[src/rtl/imem_loader_if.sv]
// imem_loader_if
//   Byte-stream handshake feeding the instruction-memory loader.
//   A byte transfers on any rising edge where byte_valid && byte_ready.
//   Signals:
//     byte_valid  source -> loader  source presents a byte on byte_data
//     byte_data   source -> loader  stream byte (8 bits)
//     byte_ready  loader -> source  loader accepts a byte this cycle
//   Modports: master = byte source, slave = loader.
interface imem_loader_if;
  logic       byte_valid;
  logic [7:0] byte_data;
  logic       byte_ready;

  modport master (
    output byte_valid,
    output byte_data,
    input  byte_ready
  );

  modport slave (
    input  byte_valid,
    input  byte_data,
    output byte_ready
  );
endinterface

[src/rtl/imem_loader.sv]
// imem_loader
//   Program loader for the pipeline's 256-word instruction memory.
//   Receives a framed byte stream (length byte L, (L+1) big-endian 32-bit
//   words, XOR checksum byte), writes each word to consecutive word
//   addresses 0..L, and keeps the pipeline in reset until a frame has been
//   loaded with a matching checksum plus RST_HOLD further cycles.
//   Parameters:
//     ADDR_W    instruction-memory word-address width (only 8 is meaningful,
//               since the length header is a single byte)
//     RST_HOLD  cycles cpu_rst stays high after a good checksum (1..255)
//   Ports:
//     clk           system clock, rising edge
//     rst           asynchronous active-low reset
//     start         single-cycle load request (honoured in IDLE/DONE/ERR)
//     bus           byte-stream handshake (slave side)
//     imem_we       one-cycle write strobe per assembled word
//     imem_waddr    word address of the write
//     imem_wdata    instruction word of the write
//     cpu_rst       active-high reset to the pipeline
//     done          last load passed its checksum
//     error         last load failed its checksum
//     words_loaded  words written in the current or last load (0..256)
module imem_loader #(
  parameter int ADDR_W   = 8,
  parameter int RST_HOLD = 4
) (
  input  logic              clk,
  input  logic              rst,
  input  logic              start,
  imem_loader_if.slave      bus,
  output logic              imem_we,
  output logic [ADDR_W-1:0] imem_waddr,
  output logic [31:0]       imem_wdata,
  output logic              cpu_rst,
  output logic              done,
  output logic              error,
  output logic [8:0]        words_loaded
);

  typedef enum logic [2:0] {
    S_IDLE,
    S_LEN,
    S_DATA,
    S_CHK,
    S_HOLD,
    S_DONE,
    S_ERR
  } state_t;

  state_t            state_reg;
  logic              byte_ready_reg;
  logic              imem_we_reg;
  logic [ADDR_W-1:0] waddr_reg;
  logic [31:0]       wdata_reg;
  logic              cpu_rst_reg;
  logic              done_reg;
  logic              error_reg;
  // Doubles as the write-address counter: the low ADDR_W bits are the next
  // word address, and the 9th bit lets it reach 256 after an L=255 frame.
  logic [8:0]        count_reg;
  logic [7:0]        len_reg;
  logic [7:0]        xor_reg;
  // Only the first three bytes of a word need storing; the fourth is
  // concatenated straight into the write data.
  logic [23:0]       word_reg;
  logic [1:0]        byte_idx_reg;
  logic [7:0]        hold_reg;

  logic xfer;
  assign xfer = bus.byte_valid && byte_ready_reg;

  always_ff @(posedge clk or negedge rst) begin
    if (!rst) begin
      state_reg      <= S_IDLE;
      byte_ready_reg <= 1'b0;
      imem_we_reg    <= 1'b0;
      waddr_reg      <= '0;
      wdata_reg      <= '0;
      cpu_rst_reg    <= 1'b1;
      done_reg       <= 1'b0;
      error_reg      <= 1'b0;
      count_reg      <= '0;
      len_reg        <= '0;
      xor_reg        <= '0;
      word_reg       <= '0;
      byte_idx_reg   <= '0;
      hold_reg       <= '0;
    end else begin
      imem_we_reg <= 1'b0;

      // The counter advances in the cycle the strobe is high, so the address
      // used for a write is the pre-increment value. The next 4th byte is at
      // least 4 cycles away, so the counter is always current when sampled.
      if (imem_we_reg) begin
        count_reg <= count_reg + 9'd1;
      end

      case (state_reg)
        S_IDLE: begin
          cpu_rst_reg <= 1'b1;
          if (start) begin
            state_reg      <= S_LEN;
            byte_ready_reg <= 1'b1;
            count_reg      <= '0;
            xor_reg        <= '0;
            byte_idx_reg   <= '0;
          end
        end

        S_LEN: begin
          if (xfer) begin
            len_reg   <= bus.byte_data;
            xor_reg   <= bus.byte_data;
            state_reg <= S_DATA;
          end
        end

        S_DATA: begin
          if (xfer) begin
            xor_reg      <= xor_reg ^ bus.byte_data;
            word_reg     <= {word_reg[15:0], bus.byte_data};
            byte_idx_reg <= byte_idx_reg + 2'd1;
            if (byte_idx_reg == 2'd3) begin
              imem_we_reg <= 1'b1;
              waddr_reg   <= count_reg[ADDR_W-1:0];
              wdata_reg   <= {word_reg, bus.byte_data};
              // byte_ready stays high, so the checksum may follow at once.
              if (count_reg[7:0] == len_reg) begin
                state_reg <= S_CHK;
              end
            end
          end
        end

        S_CHK: begin
          if (xfer) begin
            byte_ready_reg <= 1'b0;
            if (bus.byte_data == xor_reg) begin
              state_reg <= S_HOLD;
              hold_reg  <= 8'(RST_HOLD);
            end else begin
              state_reg <= S_ERR;
            end
          end
        end

        S_HOLD: begin
          // Counts RST_HOLD..0, so DONE is entered RST_HOLD+1 edges after
          // the checksum edge.
          if (hold_reg == 8'd0) begin
            state_reg   <= S_DONE;
            done_reg    <= 1'b1;
            cpu_rst_reg <= 1'b0;
          end else begin
            hold_reg <= hold_reg - 8'd1;
          end
        end

        S_DONE, S_ERR: begin
          if (state_reg == S_ERR) begin
            error_reg <= 1'b1;
          end
          if (start) begin
            state_reg      <= S_LEN;
            byte_ready_reg <= 1'b1;
            cpu_rst_reg    <= 1'b1;
            done_reg       <= 1'b0;
            error_reg      <= 1'b0;
            count_reg      <= '0;
            xor_reg        <= '0;
            byte_idx_reg   <= '0;
          end
        end

        default: begin
          state_reg      <= S_IDLE;
          byte_ready_reg <= 1'b0;
          cpu_rst_reg    <= 1'b1;
        end
      endcase
    end
  end

  assign bus.byte_ready = byte_ready_reg;
  assign imem_we        = imem_we_reg;
  assign imem_waddr     = waddr_reg;
  assign imem_wdata     = wdata_reg;
  assign cpu_rst        = cpu_rst_reg;
  assign done           = done_reg;
  assign error          = error_reg;
  assign words_loaded   = count_reg;

endmodule

[src/flat_wrapper.sv]
// flat-port wrapper written by rule: the top's interface ports become plain ports
module imem_loader_flat 
#(
  parameter int ADDR_W   = 8,
  parameter int RST_HOLD = 4
)
  (clk, rst, start, imem_we, imem_waddr, imem_wdata, cpu_rst, done, error, words_loaded, bus_byte_valid, bus_byte_data, bus_byte_ready);
  imem_loader_if bus_i ();
  input  logic clk;
  input  logic rst;
  input  logic start;
  output logic imem_we;
  output logic [ADDR_W-1:0] imem_waddr;
  output logic [31:0] imem_wdata;
  output logic cpu_rst;
  output logic done;
  output logic error;
  output logic [8:0] words_loaded;
  input wire logic [$bits(bus_i.byte_valid)-1:0] bus_byte_valid;
  input wire logic [$bits(bus_i.byte_data)-1:0] bus_byte_data;
  output wire logic [$bits(bus_i.byte_ready)-1:0] bus_byte_ready;
  assign bus_i.byte_valid = bus_byte_valid;
  assign bus_i.byte_data = bus_byte_data;
  assign bus_byte_ready = bus_i.byte_ready;
  imem_loader #(.ADDR_W(ADDR_W), .RST_HOLD(RST_HOLD)) u_core (.clk(clk), .rst(rst), .start(start), .bus(bus_i), .imem_we(imem_we), .imem_waddr(imem_waddr), .imem_wdata(imem_wdata), .cpu_rst(cpu_rst), .done(done), .error(error), .words_loaded(words_loaded));
endmodule
[config.mk]
export PLATFORM = asap7
export DESIGN_NAME = imem_loader_flat
export DESIGN_NICKNAME = d
export VERILOG_FILES = /design/src/rtl/imem_loader_if.sv /design/src/rtl/imem_loader.sv /design/src/flat_wrapper.sv
export SDC_FILE = /design/constraint.sdc
export NUM_CORES = 1
export LEC_CHECK = 0
export BUFFER_PORTS_ARGS = -buffer_cell BUFx2_ASAP7_75t_R
export CAP_MARGIN = 40
export CORE_ASPECT_RATIO = 1.1
export CORE_MARGIN = 1
export CORE_UTILIZATION = 53
export CORNER = BC
export CTS_CLUSTER_SIZE = 8
export DETAILED_ROUTE_END_ITERATION = 8
export MAX_ROUTING_LAYER = M5
export PLACE_DENSITY = 0.77
export SLEW_MARGIN = 0
export SYNTH_ARGS = -nofsm -noshare
export SYNTH_HDL_FRONTEND = slang
export SYNTH_SLANG_ARGS = --single-unit
[constraint.sdc]
# times in ps, capacitances in fF
create_clock -name clk -period 410 [get_ports clk]
set_clock_uncertainty 20 [all_clocks]
set_input_delay 20.5 -clock clk [delete_from_list [all_inputs] [get_ports clk]]
set_output_delay 20.5 -clock clk [all_outputs]
set_load 10 [all_outputs]
* After elaboration in Yosys (flattened, before gate mapping) *
Index checks and enable logic that the tools add are counted.

cells by class
  bitwise logic cells = 3
  reductions and logical operators = 23
  $add $sub $neg = 3
  equal/unequal tests = 19
  multiplexer cells = 36

operators by type and width
  kind                                                    number
  2-to-1 mux 8 bit                                        6
  2-to-1 mux 9 bit                                        3
  case mux 8 bit (3 select lines)                         1
  2-to-1 mux 3 bit                                        7
  equality test 8 bit                                     2
  inequality test 2 x 1 -> 1 bit (second input constant)  8
  case mux 8 bit (2 select lines)                         1
  case mux 3 bit (5 select lines)                         1
  AND reduction 3 bit                                     5
  2-to-1 mux 1 bit                                        10
  adder 9 x 1 -> 9 bit (second input constant)            1
  equality test 3 bit (second input constant)             3
  OR reduction 3 bit                                      3
  zero test 8 bit                                         1
  AND reduction 4 bit                                     2
  nonzero test 2 bit                                      4
  subtractor 8 x 1 -> 8 bit (second input constant)       1
  bitwise XOR 8 bit                                       1
  AND reduction 7 bit                                     1
  equality test 3 x 2 -> 1 bit (second input constant)    2
  2-to-1 mux 2 bit                                        3
  case mux 1 bit (3 select lines)                         2
  AND reduction 2 bit                                     3
  inequality test 2 bit (second input constant)           2
  10 further kinds                                        11

storage, ports and cells
  bits of input ports = 12
  register bits = 107

* Longest topological paths before layout *
Gate-level depths: netlist (run 1).

  depth after elaboration = 5
  depth in mapped cells = 7
  depth with buffers taken out = 5

* Least setup slack after synthesis (run 1) *
No wires, ideal clock.

  path type = reg2reg
  start point = register u_core.count_reg[0], in the netlist u_core.words_loaded[0]
  end point = register u_core.count_reg[8], in the netlist u_core.words_loaded[8]
  data required time = 375.4 ps
  library setup time = 14.6 ps
  setup slack = 191.9 ps
  path buffers = 0
  cell stages (with the launch flop) = 6
  clock period less this slack = 218.1 ps
  arrival time = 183.5 ps
  path through = DFFASRHQNx1 > OR4x2 > OR4x2 > OR3x1 > XNOR2x1 > AND2x4

on the way
  cells in the longest elaborated chain, start to end = 4

ends and longest elaborated chain
  element                   RTL line                                RTL
  from (decl)               imem_loader.sv:60                       logic [8:0] count_reg;
  from (signal assigned)    imem_loader.sv:95                       count_reg <= count_reg + 9'd1;
  adder 9 x 1 -> 9 bit (*)  imem_loader.sv:95
  2-to-1 mux 9 bit (*)      imem_loader.sv:94                       if (imem_we_reg) begin
  2-to-1 mux 9 bit          imem_loader.sv:101, imem_loader.sv:163
  2-to-1 mux 9 bit (*)      -

Mark *: on every way between the ends. The rest lies on a longest branch, timed or not.
A chain may end at the register's enable or synchronous reset.

* Worst setup path in the final report (run 1) *
  start point = register u_core.state_reg[1]
  end point = register u_core.wdata_reg[7], in the netlist u_core.imem_wdata[7]

on the way
  cells in the longest elaborated chain, start to end = 2

ends and longest elaborated chain
  element                        RTL line            RTL
  from (decl)                    imem_loader.sv:50   state_t state_reg;
  from (signal assigned)         imem_loader.sv:74   state_reg <= S_IDLE;
  from (signal assigned)         imem_loader.sv:102  state_reg <= S_LEN;
  from (signal assigned)         imem_loader.sv:114  state_reg <= S_DATA;
  equality test 3 x 2 -> 1 bit   imem_loader.sv:98   case (state_reg)
  AND reduction 3 bit (no line)  -
  to (signal assigned)           imem_loader.sv:126  wdata_reg <= {word_reg, bus.byte_data};
  to (decl)                      imem_loader.sv:54   logic [31:0] wdata_reg;

Every way passes these cells.

==> results.toml, run 1 <==
[sta]
min_period_over_period_pct = 79.70
setup_viol_count_final = 0
fin_ws_ps = 83.21
hold_viol_final = 0
setup_tns_ps = 0
rsz0062_at_grt = "no"
slew_headroom_pct = 57.17
min_period_ps = 326.8
final_max_slew_viol_count = 0
worst_pin_slew_ps = 137.1
clock.fmax_mhz = 3060
fin_hold_ws_ps = 1.487

[worst_setup_path]
required_ps = 427
critPathMaxStageDelay_ps = 78
reg2reg_depth = 6
cp-start-kind = "flop"
cp.arrival_ps = 344
r2r_slack_ps = 83
cp-end-kind = "flop"
cp_slowest_cell = "DFFASRHQNx1"
path_cells = "INVx1, AND3x4, AND2x2, BUFx3, AND3x1, AO21x1"
critical_path_class = "flop to flop"
worstPathMaxFanout = 57

[clocking]
cts_sinks = 107
htree_levels = 3
cts_root_buf = "BUFx4"
ctsResizeCount = 0
cts_made_buffers = 9
tritoncts = "done"
cts_buffer_depth = 2
clk_latency_ps = 50
clk_pin_slew_ps = 23

[final_layout]
nNetsFinal = 756
areaGrowthSynthToFinish_pct = 19.44
diodes = 0
fill_cells = 776
drive_gt1_share_pct = 27.37
seqCellArea_sq_um = 40.56
layout_commonest_cell = "BUFx2"
largest_register_ffs = 32
mostFrequentLayoutCells = "BUFx2 (111), DFFASRHQNx1 (107), TIEHIx1 (107), INVx1 (84), AND3x1 (79)"
multi_input_area_sq_um = 34.06

[synth]
synthCells = 540
ys_warn_count = 1
synthArstFlopShare_pct = 100.0
ys_ff_latch = 107
synth_xor_area_share_pct = 3.653
syn-mean-instance-area_sq_um = 0.1493
synth_comb_area_leader = "compound AO/OA/AOI/OAI gates"
synthAdderAreaFrac_pct = 0
yosys.area_share.simple_pct = 18.61
synth_cell_type_count = 40
syn-cell-area_sq_um = 80.63
synth-seq-area-share_pct = 50.31
synth_compound_area_share_pct = 19.98
synth_flop_cell = "DFFASRHQNx1"

[detailed_routing]
drc = 0
first_iter_violations = 159
ant_nets = 0
wl_mm = 1.524
firstDrtPassIters = 4
vias_per_cell = 6.587
wl_per_cell_um = 1.808
num_vias = 5553

[pwr]
leakagePower_nw = 47.27
worst_ir_drop_vdd_uv = 4306
power_density_nw_per_um2 = 21530

[floorplan]
ioPinCount = 66
start_util_pct = 54.22
design.die.area_sq_um = 205.5
die_x_um = 13.76
rows = 47
die_h_um = 14.94
fp.coreArea_sq_um = 148.7

[grt]
grt_max_degree = 68
grt_overflow_total = 0
grt_pass1_wl_mm = 2.550
grt_pass1_vias = 5186
grt_usage_pct = 12.25

[flow_run]
drv_cap = 0

[worst_hold_path]
min_path_type = "input port to async pin"

[place]
portBuffers = 65
hpwl_mm = 1.060
place_congestion = 0.5998
post-place-ws_ps = 93.60

[outcome]
run_status = "complete, no violations"
## Yosys cell counts, types with 4 or more instances
| library cell | number | area share, % |
|---|---|---|
| NAND2x1 | 11 | 1.2 |
| NOR2x1 | 25 | 2.7 |
| AO21x1 | 45 | 4.9 |
| AOI21x1 | 51 | 7.4 |
| BUFx3 | 8 | 0.87 |
| BUFx2 | 19 | 1.7 |
| OR3x1 | 7 | 0.76 |
| DFFASRHQNx1 | 107 | 50 |
| AO211x2 | 7 | 2.0 |
| OA21x2 | 10 | 1.3 |
| AND4x1 | 5 | 0.63 |
| XNOR2x2 | 12 | 2.4 |
| AND2x2 | 13 | 1.4 |
| INVx1 | 84 | 4.6 |
| AND3x1 | 79 | 8.6 |
| OA211x2 | 12 | 1.7 |
| XNOR2x1 | 4 | 0.87 |
## final timing paths
| kind | to | from |
|---|---|---|
| min in group clk | u_core.len_reg[1]$_DFFE_PN0P_ | bus_byte_data[1] |
| hold / removal | u_core.cpu_rst$_DFFE_PN1P_ | rst |
| setup reg to reg | u_core.imem_wdata[7]$_DFFE_PN0P_ | u_core.state_reg[1]$_DFFE_PN0P_ |
| setup / recovery | u_core.imem_wdata[7]$_DFFE_PN0P_ | u_core.state_reg[1]$_DFFE_PN0P_ |
| max in group asynchronous | u_core.xor_reg[1]$_DFFE_PN0P_ | rst |
| hold reg to reg | u_core.word_reg[22]$_DFFE_PN0P_ | u_core.word_reg[22]$_DFFE_PN0P_ |
## where the power goes
part | total, mW | switching [mW] | internal, mW
clock network | 0.238 | 0.127 | 0.111
registers | 0.787 | 0.163 | 0.625
logic | 1.05 | 0.644 | 0.403
total | 2.07 | 0.934 | 1.14
## repair_timing
| action | in CTS | in global routing |
|---|---|---|
| endpoints found under the hold margin | 84 | 4 |
| setup buffers | 0 | 0 |
| hold buffers | 43 | 1 |
## per-stage QoR
| stage | power (mW) | std cells | cell area [sq um] | utilization [%] |
|---|---|---|---|---|
| after floorplan | 1.667 | 646 | 85.26 | - |
| after global placement | 1.802 | 783 | 91.15 | 61.30 |
| after detailed placement | 1.819 | 783 | 91.15 | 61.30 |
| after CTS | 2.077 | 842 | 96.23 | 64.71 |
| after global routing | 2.137 | 843 | 96.30 | 64.76 |
| final | 2.073 | 843 | 96.30 | 64.76 |
## cell type report
cell class | count | area share (%)
Clock buffer | 14 | 1.832
Timing Repair Buffer | 115 | 8.917
Tie cell | 107 | 4.860
Clock inverter | 2 | 0.1817
Inverter | 85 | 3.876
Multi-Input combinational cell | 319 | 35.37
Sequential cell | 107 | 42.12
Tap cell | 94 | 2.846
## kinds of logic after synthesis
logic type	count (synthesis)
AND/OR/NAND/NOR	161
AO/OA/AOI/OAI	140
buffers and inverters	113
flip-flops	107
XOR/XNOR	18
other	1
## metal layers
layer  track usage [%]  share of wire (%)  routed length (um)
M2               21.10                 35                 529
M3               19.96                 54                 824
M4               2.025                8.5                 129
M5               2.746                2.7                  41
M6                   -                  0                   0
M7                   -                  0                   0
## critical path: cells and delay by family, from the launching register on
kind	cells	cell delay, ps
DFF	1	78
buffers and inverters	2	80
and+or+nand+nor	3	99
AOI/OAI and AO/OA	1	12
Power figures use the tool's default switching activity.
==> run 2: changes to the inputs <==
- ABC_AREA: unset -> 1
- clock period: 410 -> 325 ps (I/O delays scaled with it)
==> results.toml, run 2 <==
[flow_run]
drv_cap = 0

[synth]
synth_xor_area_share_pct = 3.225
synthArstFlopShare_pct = 100.0
synth_comb_area_leader = "simple AND/OR/NAND/NOR gates"
ys_warn_count = 1
synth_compound_area_share_pct = 17.33
synth_flop_cell = "DFFASRHQNx1"
synthTopCellsByCount = "DFFASRHQNx1 (107), INVx1 (91), AO21x1 (72)"
synthCells = 549
yosys.area_share.simple_pct = 19.71
syn-mean-instance-area_sq_um = 0.1450
synthTopCellsByArea = "DFFASRHQNx1 (51%), AO21x1 (7.9%), NOR2x1 (5.4%), INVx1 (5.0%), AND3x1 (4.9%)"
synth_cell_type_count = 32
synth_most_common_cell = "DFFASRHQNx1"
syn-cell-area_sq_um = 79.58
synth_top_area_share_pct = 50.97
synth-seq-area-share_pct = 50.97
ys_ff_latch = 107
synthAdderAreaFrac_pct = 0
synth_area_leader_cell = "DFFASRHQNx1"

[outcome]
run_status = "complete, no violations"

[worst_setup_path]
critical_path_class = "flop to flop"
cp-start-kind = "flop"
cp.arrival_ps = 285
required_ps = 341
worstPathMaxFanout = 11
cp-end-kind = "flop"

[clocking]
htree_levels = 3
tritoncts = "done"
clk_latency_ps = 49
cts_buffer_depth = 2
cts_setup_buffers = 0
cts_sinks = 107
cts_root_buf = "BUFx4"
cts_made_buffers = 9
clk_pin_slew_ps = 22

[floorplan]
ioPinCount = 66
design.die.area_sq_um = 203.2
fp.coreArea_sq_um = 147.3
start_util_pct = 54.01
die_x_um = 13.68
rows = 47
die_h_um = 14.85

[grt]
grt_usage_pct = 11.57
grt_max_degree = 82
grt_overflow_total = 0
grt_pass1_vias = 4930
grt_pass1_wl_mm = 2.362

[detailed_routing]
dr_wl_m4_um = 139
firstDrtPassIters = 3
drc = 0
vias_per_cell = 6.214
wl_per_cell_um = 1.687
ant_nets = 0
wl_mm = 1.437
m2_length_um = 506
first_iter_violations = 167
num_vias = 5294
wl_m3_um = 747

[worst_hold_path]
min_path_type = "input port to async pin"

[sta]
min_period_ps = 268.3
final_max_slew_viol_count = 0
setup_viol_count_final = 0
clock.fmax_mhz = 3727
setup_tns_ps = 0
min_period_over_period_pct = 82.56
slew_headroom_pct = 61.55
rsz0062_at_grt = "no"
worst_pin_slew_ps = 123.0
hold_viol_final = 0

[final_layout]
nNetsFinal = 766
drive_gt1_share_pct = 25.86
mostFrequentLayoutCells = "BUFx2 (107), DFFASRHQNx1 (107), TIEHIx1 (107), INVx1 (91), AO21x1 (72)"
areaGrowthSynthToFinish_pct = 18.60
fin_cells = 852
largest_register_ffs = 32
diodes = 0

[place]
portBuffers = 65
place_congestion = 0.5825
hpwl_mm = 1.025
dp.cells = 796

[pwr]
power_density_nw_per_um2 = 24110
worst_ir_drop_vdd_uv = 5879
leakagePower_nw = 44.95
==> run 2: kinds of logic after synthesis <==
group / count (synthesis)
other: 1
AOI/OAI and AO/OA: 139
and+or+nand+nor: 165
buffers and inverters: 121
xor gates and xnor gates: 16
DFF: 107
==> run 2: final cells by class <==
cell class | count | area (sq um)
inverters | 98 | 4.461
multi-input cells | 320 | 32.05
clock buffers | 12 | 1.341
well taps | 94 | 2.741
repair buffers | 111 | 8.281
tie cells | 107 | 4.680
flip-flops and latches | 107 | 40.56
clock inverters | 3 | 0.2624
fillers | 799 | 52.95
==> run 2: per-stage QoR <==
step                hold WS [ps]  cell area (sq um)  worst slack [ps]  util, %  power (mW)
global route              0.1789              94.38             51.35    64.06       2.349
finish                     2.407              94.38             56.67    64.06       2.275
detailed placement         18.78              89.78             61.51    60.94       1.994
floorplan                 -29.54              84.21             105.6        -       1.890
CTS                       0.4249              94.38             58.38    64.06       2.283
global placement           18.81              89.78             65.50    60.94       1.978
==> run 2: what timing repair did <==
action / CTS / global route
endpoints found under the setup margin: 0 / 0
hold endpoints to repair: 80 / 0
hold buffers: 41 / 0
resized for setup: 0 / 0
==> run 2: per-layer routing <==
metal  vias up  share of wire (%)  GRT usage [%]
M5           0                3.1          2.899
M6           0                  0              -
M2        2904                 35          20.31
M3         296                 52          18.47
M7           -                  0              -
M1        2044                  -              -
M4          50                9.7          1.727
==> run 2: final timing paths <==
kind | startpoint | end | slack (ps) | depth (start not counted)
worst max-delay path | u_core.state_reg[2]$_DFFE_PN0P_ | u_core.hold_reg[2]$_DFFE_PN0P_ | 57 | 7
worst min-delay path | rst | u_core.word_reg[6]$_DFFE_PN0P_ | 2 | 5
worst max register to register | u_core.state_reg[2]$_DFFE_PN0P_ | u_core.hold_reg[2]$_DFFE_PN0P_ | 57 | 7
worst min register to register | u_core.done$_DFFE_PN0P_ | u_core.done$_DFFE_PN0P_ | 19 | 1
max in group asynchronous | rst | u_core.cpu_rst$_DFFE_PN1P_ | 215 | 5
min in group clk | bus_byte_data[2] | u_core.len_reg[2]$_DFFE_PN0P_ | 3 | 5
==> run 2: where the power goes <==
group          switching, mW  internal, mW  leakage, nW  total, mW
Combinational          0.754         0.450         32.1       1.20
Clock                  0.159         0.104         1.23      0.263
Sequential             0.140         0.668         11.6      0.808
Total                   1.05          1.22         45.0       2.28
==> run 2: worst max-delay path, stage by stage, from the launching register on <==
cell	delay, ps
DFFASRHQNx1	72
INVx5	18
AND3x1	46
OAI21x1	27
NAND2x2	19
NAND2x2	21
INVx1	12
OA21x2	17
==> run 3: changes to the inputs <==
- ABC_AREA: 1 -> 0
- clock period: 325 -> 280 ps (I/O delays scaled with it)
==> results.toml, run 3 (synthesis gave the netlist of run 1 again) <==
[outcome]
run_status = "complete, no violations"

[detailed_routing]
wl_per_cell_um = 1.822
firstDrtPassIters = 4
num_vias = 5607
wl_mm = 1.552
m2_length_um = 556
wl_m3_um = 815
ant_nets = 0
drc = 0
first_iter_violations = 176
dr_wl_m4_um = 138
vias_per_cell = 6.581

[pwr]
netSwitchingFraction_pct = 45.35
worst_ir_drop_vdd_uv = 6876
power_switching_mw = 1.377
power_frac_seq_pct = 37.8
power_mw = 3.037
p_clk_share_pct = 11.1
leakagePower_nw = 47.85
pwr-share-comb_pct = 51.1
p_int_mw = 1.660
power_density_nw_per_um2 = 31240

[clocking]
cts_sinks = 107
clk_pin_slew_ps = 23
tritoncts = "done"
htree_levels = 3
clk_latency_ps = 50
cts_root_buf = "BUFx4"
cts_buffer_depth = 2
cts_made_buffers = 9
ctsResizeCount = 0

[worst_setup_path]
critical_path_class = "flop to flop"
crit_end = "u_core.len_reg[6]$_DFFE_PN0P_"
required_ps = 298
cp.arrival_ps = 270
r2r_slack_ps = 27
critPathLaunch = "u_core.state_reg[0]$_DFFE_PN0P_"
worstPathMaxFanout = 16
cp-end-kind = "flop"
reg2reg_depth = 5
reg2reg_from = "u_core.state_reg[0]$_DFFE_PN0P_"
cp-start-kind = "flop"
reg2reg_to = "u_core.len_reg[6]$_DFFE_PN0P_"

[flow_run]
drv_cap = 0

[final_layout]
diodes = 0
largest_register_ffs = 32
mostFrequentLayoutCells = "BUFx2 (109), DFFASRHQNx1 (107), TIEHIx1 (107), INVx1 (84), AND3x1 (79)"
layout_commonest_cell = "BUFx2"
areaGrowthSynthToFinish_pct = 20.58
nNetsFinal = 765
drive_gt1_share_pct = 28.23

[worst_hold_path]
min_path_type = "input port to flop"

[sta]
slew_headroom_pct = 58.03
setup_viol_count_final = 0
fin_hold_ws_ps = 1.731
worst_pin_slew_ps = 134.3
rsz0062_at_grt = "no"
final_max_slew_viol_count = 0
clock.fmax_mhz = 3957
setup_tns_ps = 0
min_period_ps = 252.7
hold_viol_final = 0
min_period_over_period_pct = 90.26

[grt]
grt_pass1_vias = 5252
grt_usage_pct = 12.37
grt_overflow_total = 0
grt_max_degree = 40
grt_pass1_wl_mm = 2.527

[place]
portBuffers = 65
place_congestion = 0.5899
hpwl_mm = 1.090

[floorplan]
ioPinCount = 66
start_util_pct = 54.22
design.die.area_sq_um = 205.5
rows = 47
die_x_um = 13.76
die_h_um = 14.94
fp.coreArea_sq_um = 148.7
[run 3: cell count changes in the layout (fill, tap and decap cells not counted), moves of 12 or more]
| cell | before | now |
|---|---|---|
| AO21x1 | 72 | 45 |
| AND3x1 | 45 | 79 |
| NOR2x1 | 49 | 25 |
| NAND2x1 | 41 | 11 |
| OA21x2 | 22 | 10 |
| OAI21x1 | 26 | 3 |
| AOI21x1 | 6 | 51 |
[run 3: per-stage QoR]
stage	utilization (%)	cells	setup slack [ps]	cell area, sq um
3_3_place_gp	61.83	792	49.02	91.94
4_1_cts	65.38	852	31.49	97.22
5_1_grt	65.38	852	23.39	97.22
6_report	65.38	852	27.27	97.22
3_5_place_dp	61.83	792	44.52	91.94
2_1_floorplan	-	646	61.88	85.26
[run 3: worst min-delay path by stage]
| stage | slack (ps) | cells past startpoint | startpoint | end |
|---|---|---|---|---|
| after floorplan | -32 | 0 | rst | u_core.cpu_rst$_DFFE_PN1P_ |
| after global placement | 17 | 2 | bus_byte_data[3] | u_core.word_reg[3]$_DFFE_PN0P_ |
| after detailed placement | 18 | 2 | bus_byte_data[3] | u_core.word_reg[3]$_DFFE_PN0P_ |
| after CTS | 0.1 | 5 | start | u_core.error$_DFFE_PN0P_ |
| after global routing | 0.4 | 5 | bus_byte_valid | u_core.state_reg[2]$_DFFE_PN0P_ |
| final | 2 | 5 | bus_byte_data[4] | u_core.len_reg[4]$_DFFE_PN0P_ |
[run 3: layout make-up]
cell class / instances / area, sq um
Tap cell: 94 / 2.741
Fill cell: 822 / 51.48
Inverter: 85 / 3.732
Clock buffer: 12 / 1.502
Sequential cell: 107 / 40.56
Timing Repair Buffer: 124 / 9.375
Tie cell: 107 / 4.680
Clock inverter: 4 / 0.5686
Multi-Input combinational cell: 319 / 34.06
[run 3: layer usage]
metal	part of all wire [%]	global-route usage [%]
M2	36	21.55
M3	53	20.16
M4	8.9	1.796
M5	2.7	2.766
M6	0	-
M7	0	-
[run 3: timing repair]
item | in CTS | in global routing
hold buffers | 44 | 0
hold endpoints to repair | 85 | 0
setup buffers | 0 | 0
[run 3: worst max-delay path: stages, from the launching register on]
cell and delay, ps:
DFFASRHQNx1 74, INVx1 37, AND3x1 42, AND2x4 32
AO21x1 17, BUFx2 13
[run 3: power by group through the flow]
stage	clock network (mW)	logic, mW	registers, mW
final	0.338	1.55	1.15
after global routing	0.357	1.61	1.17
after CTS	0.342	1.55	1.15
after detailed placement	0	1.51	1.17
after global placement	0	1.50	1.16
after floorplan	0	1.31	1.13
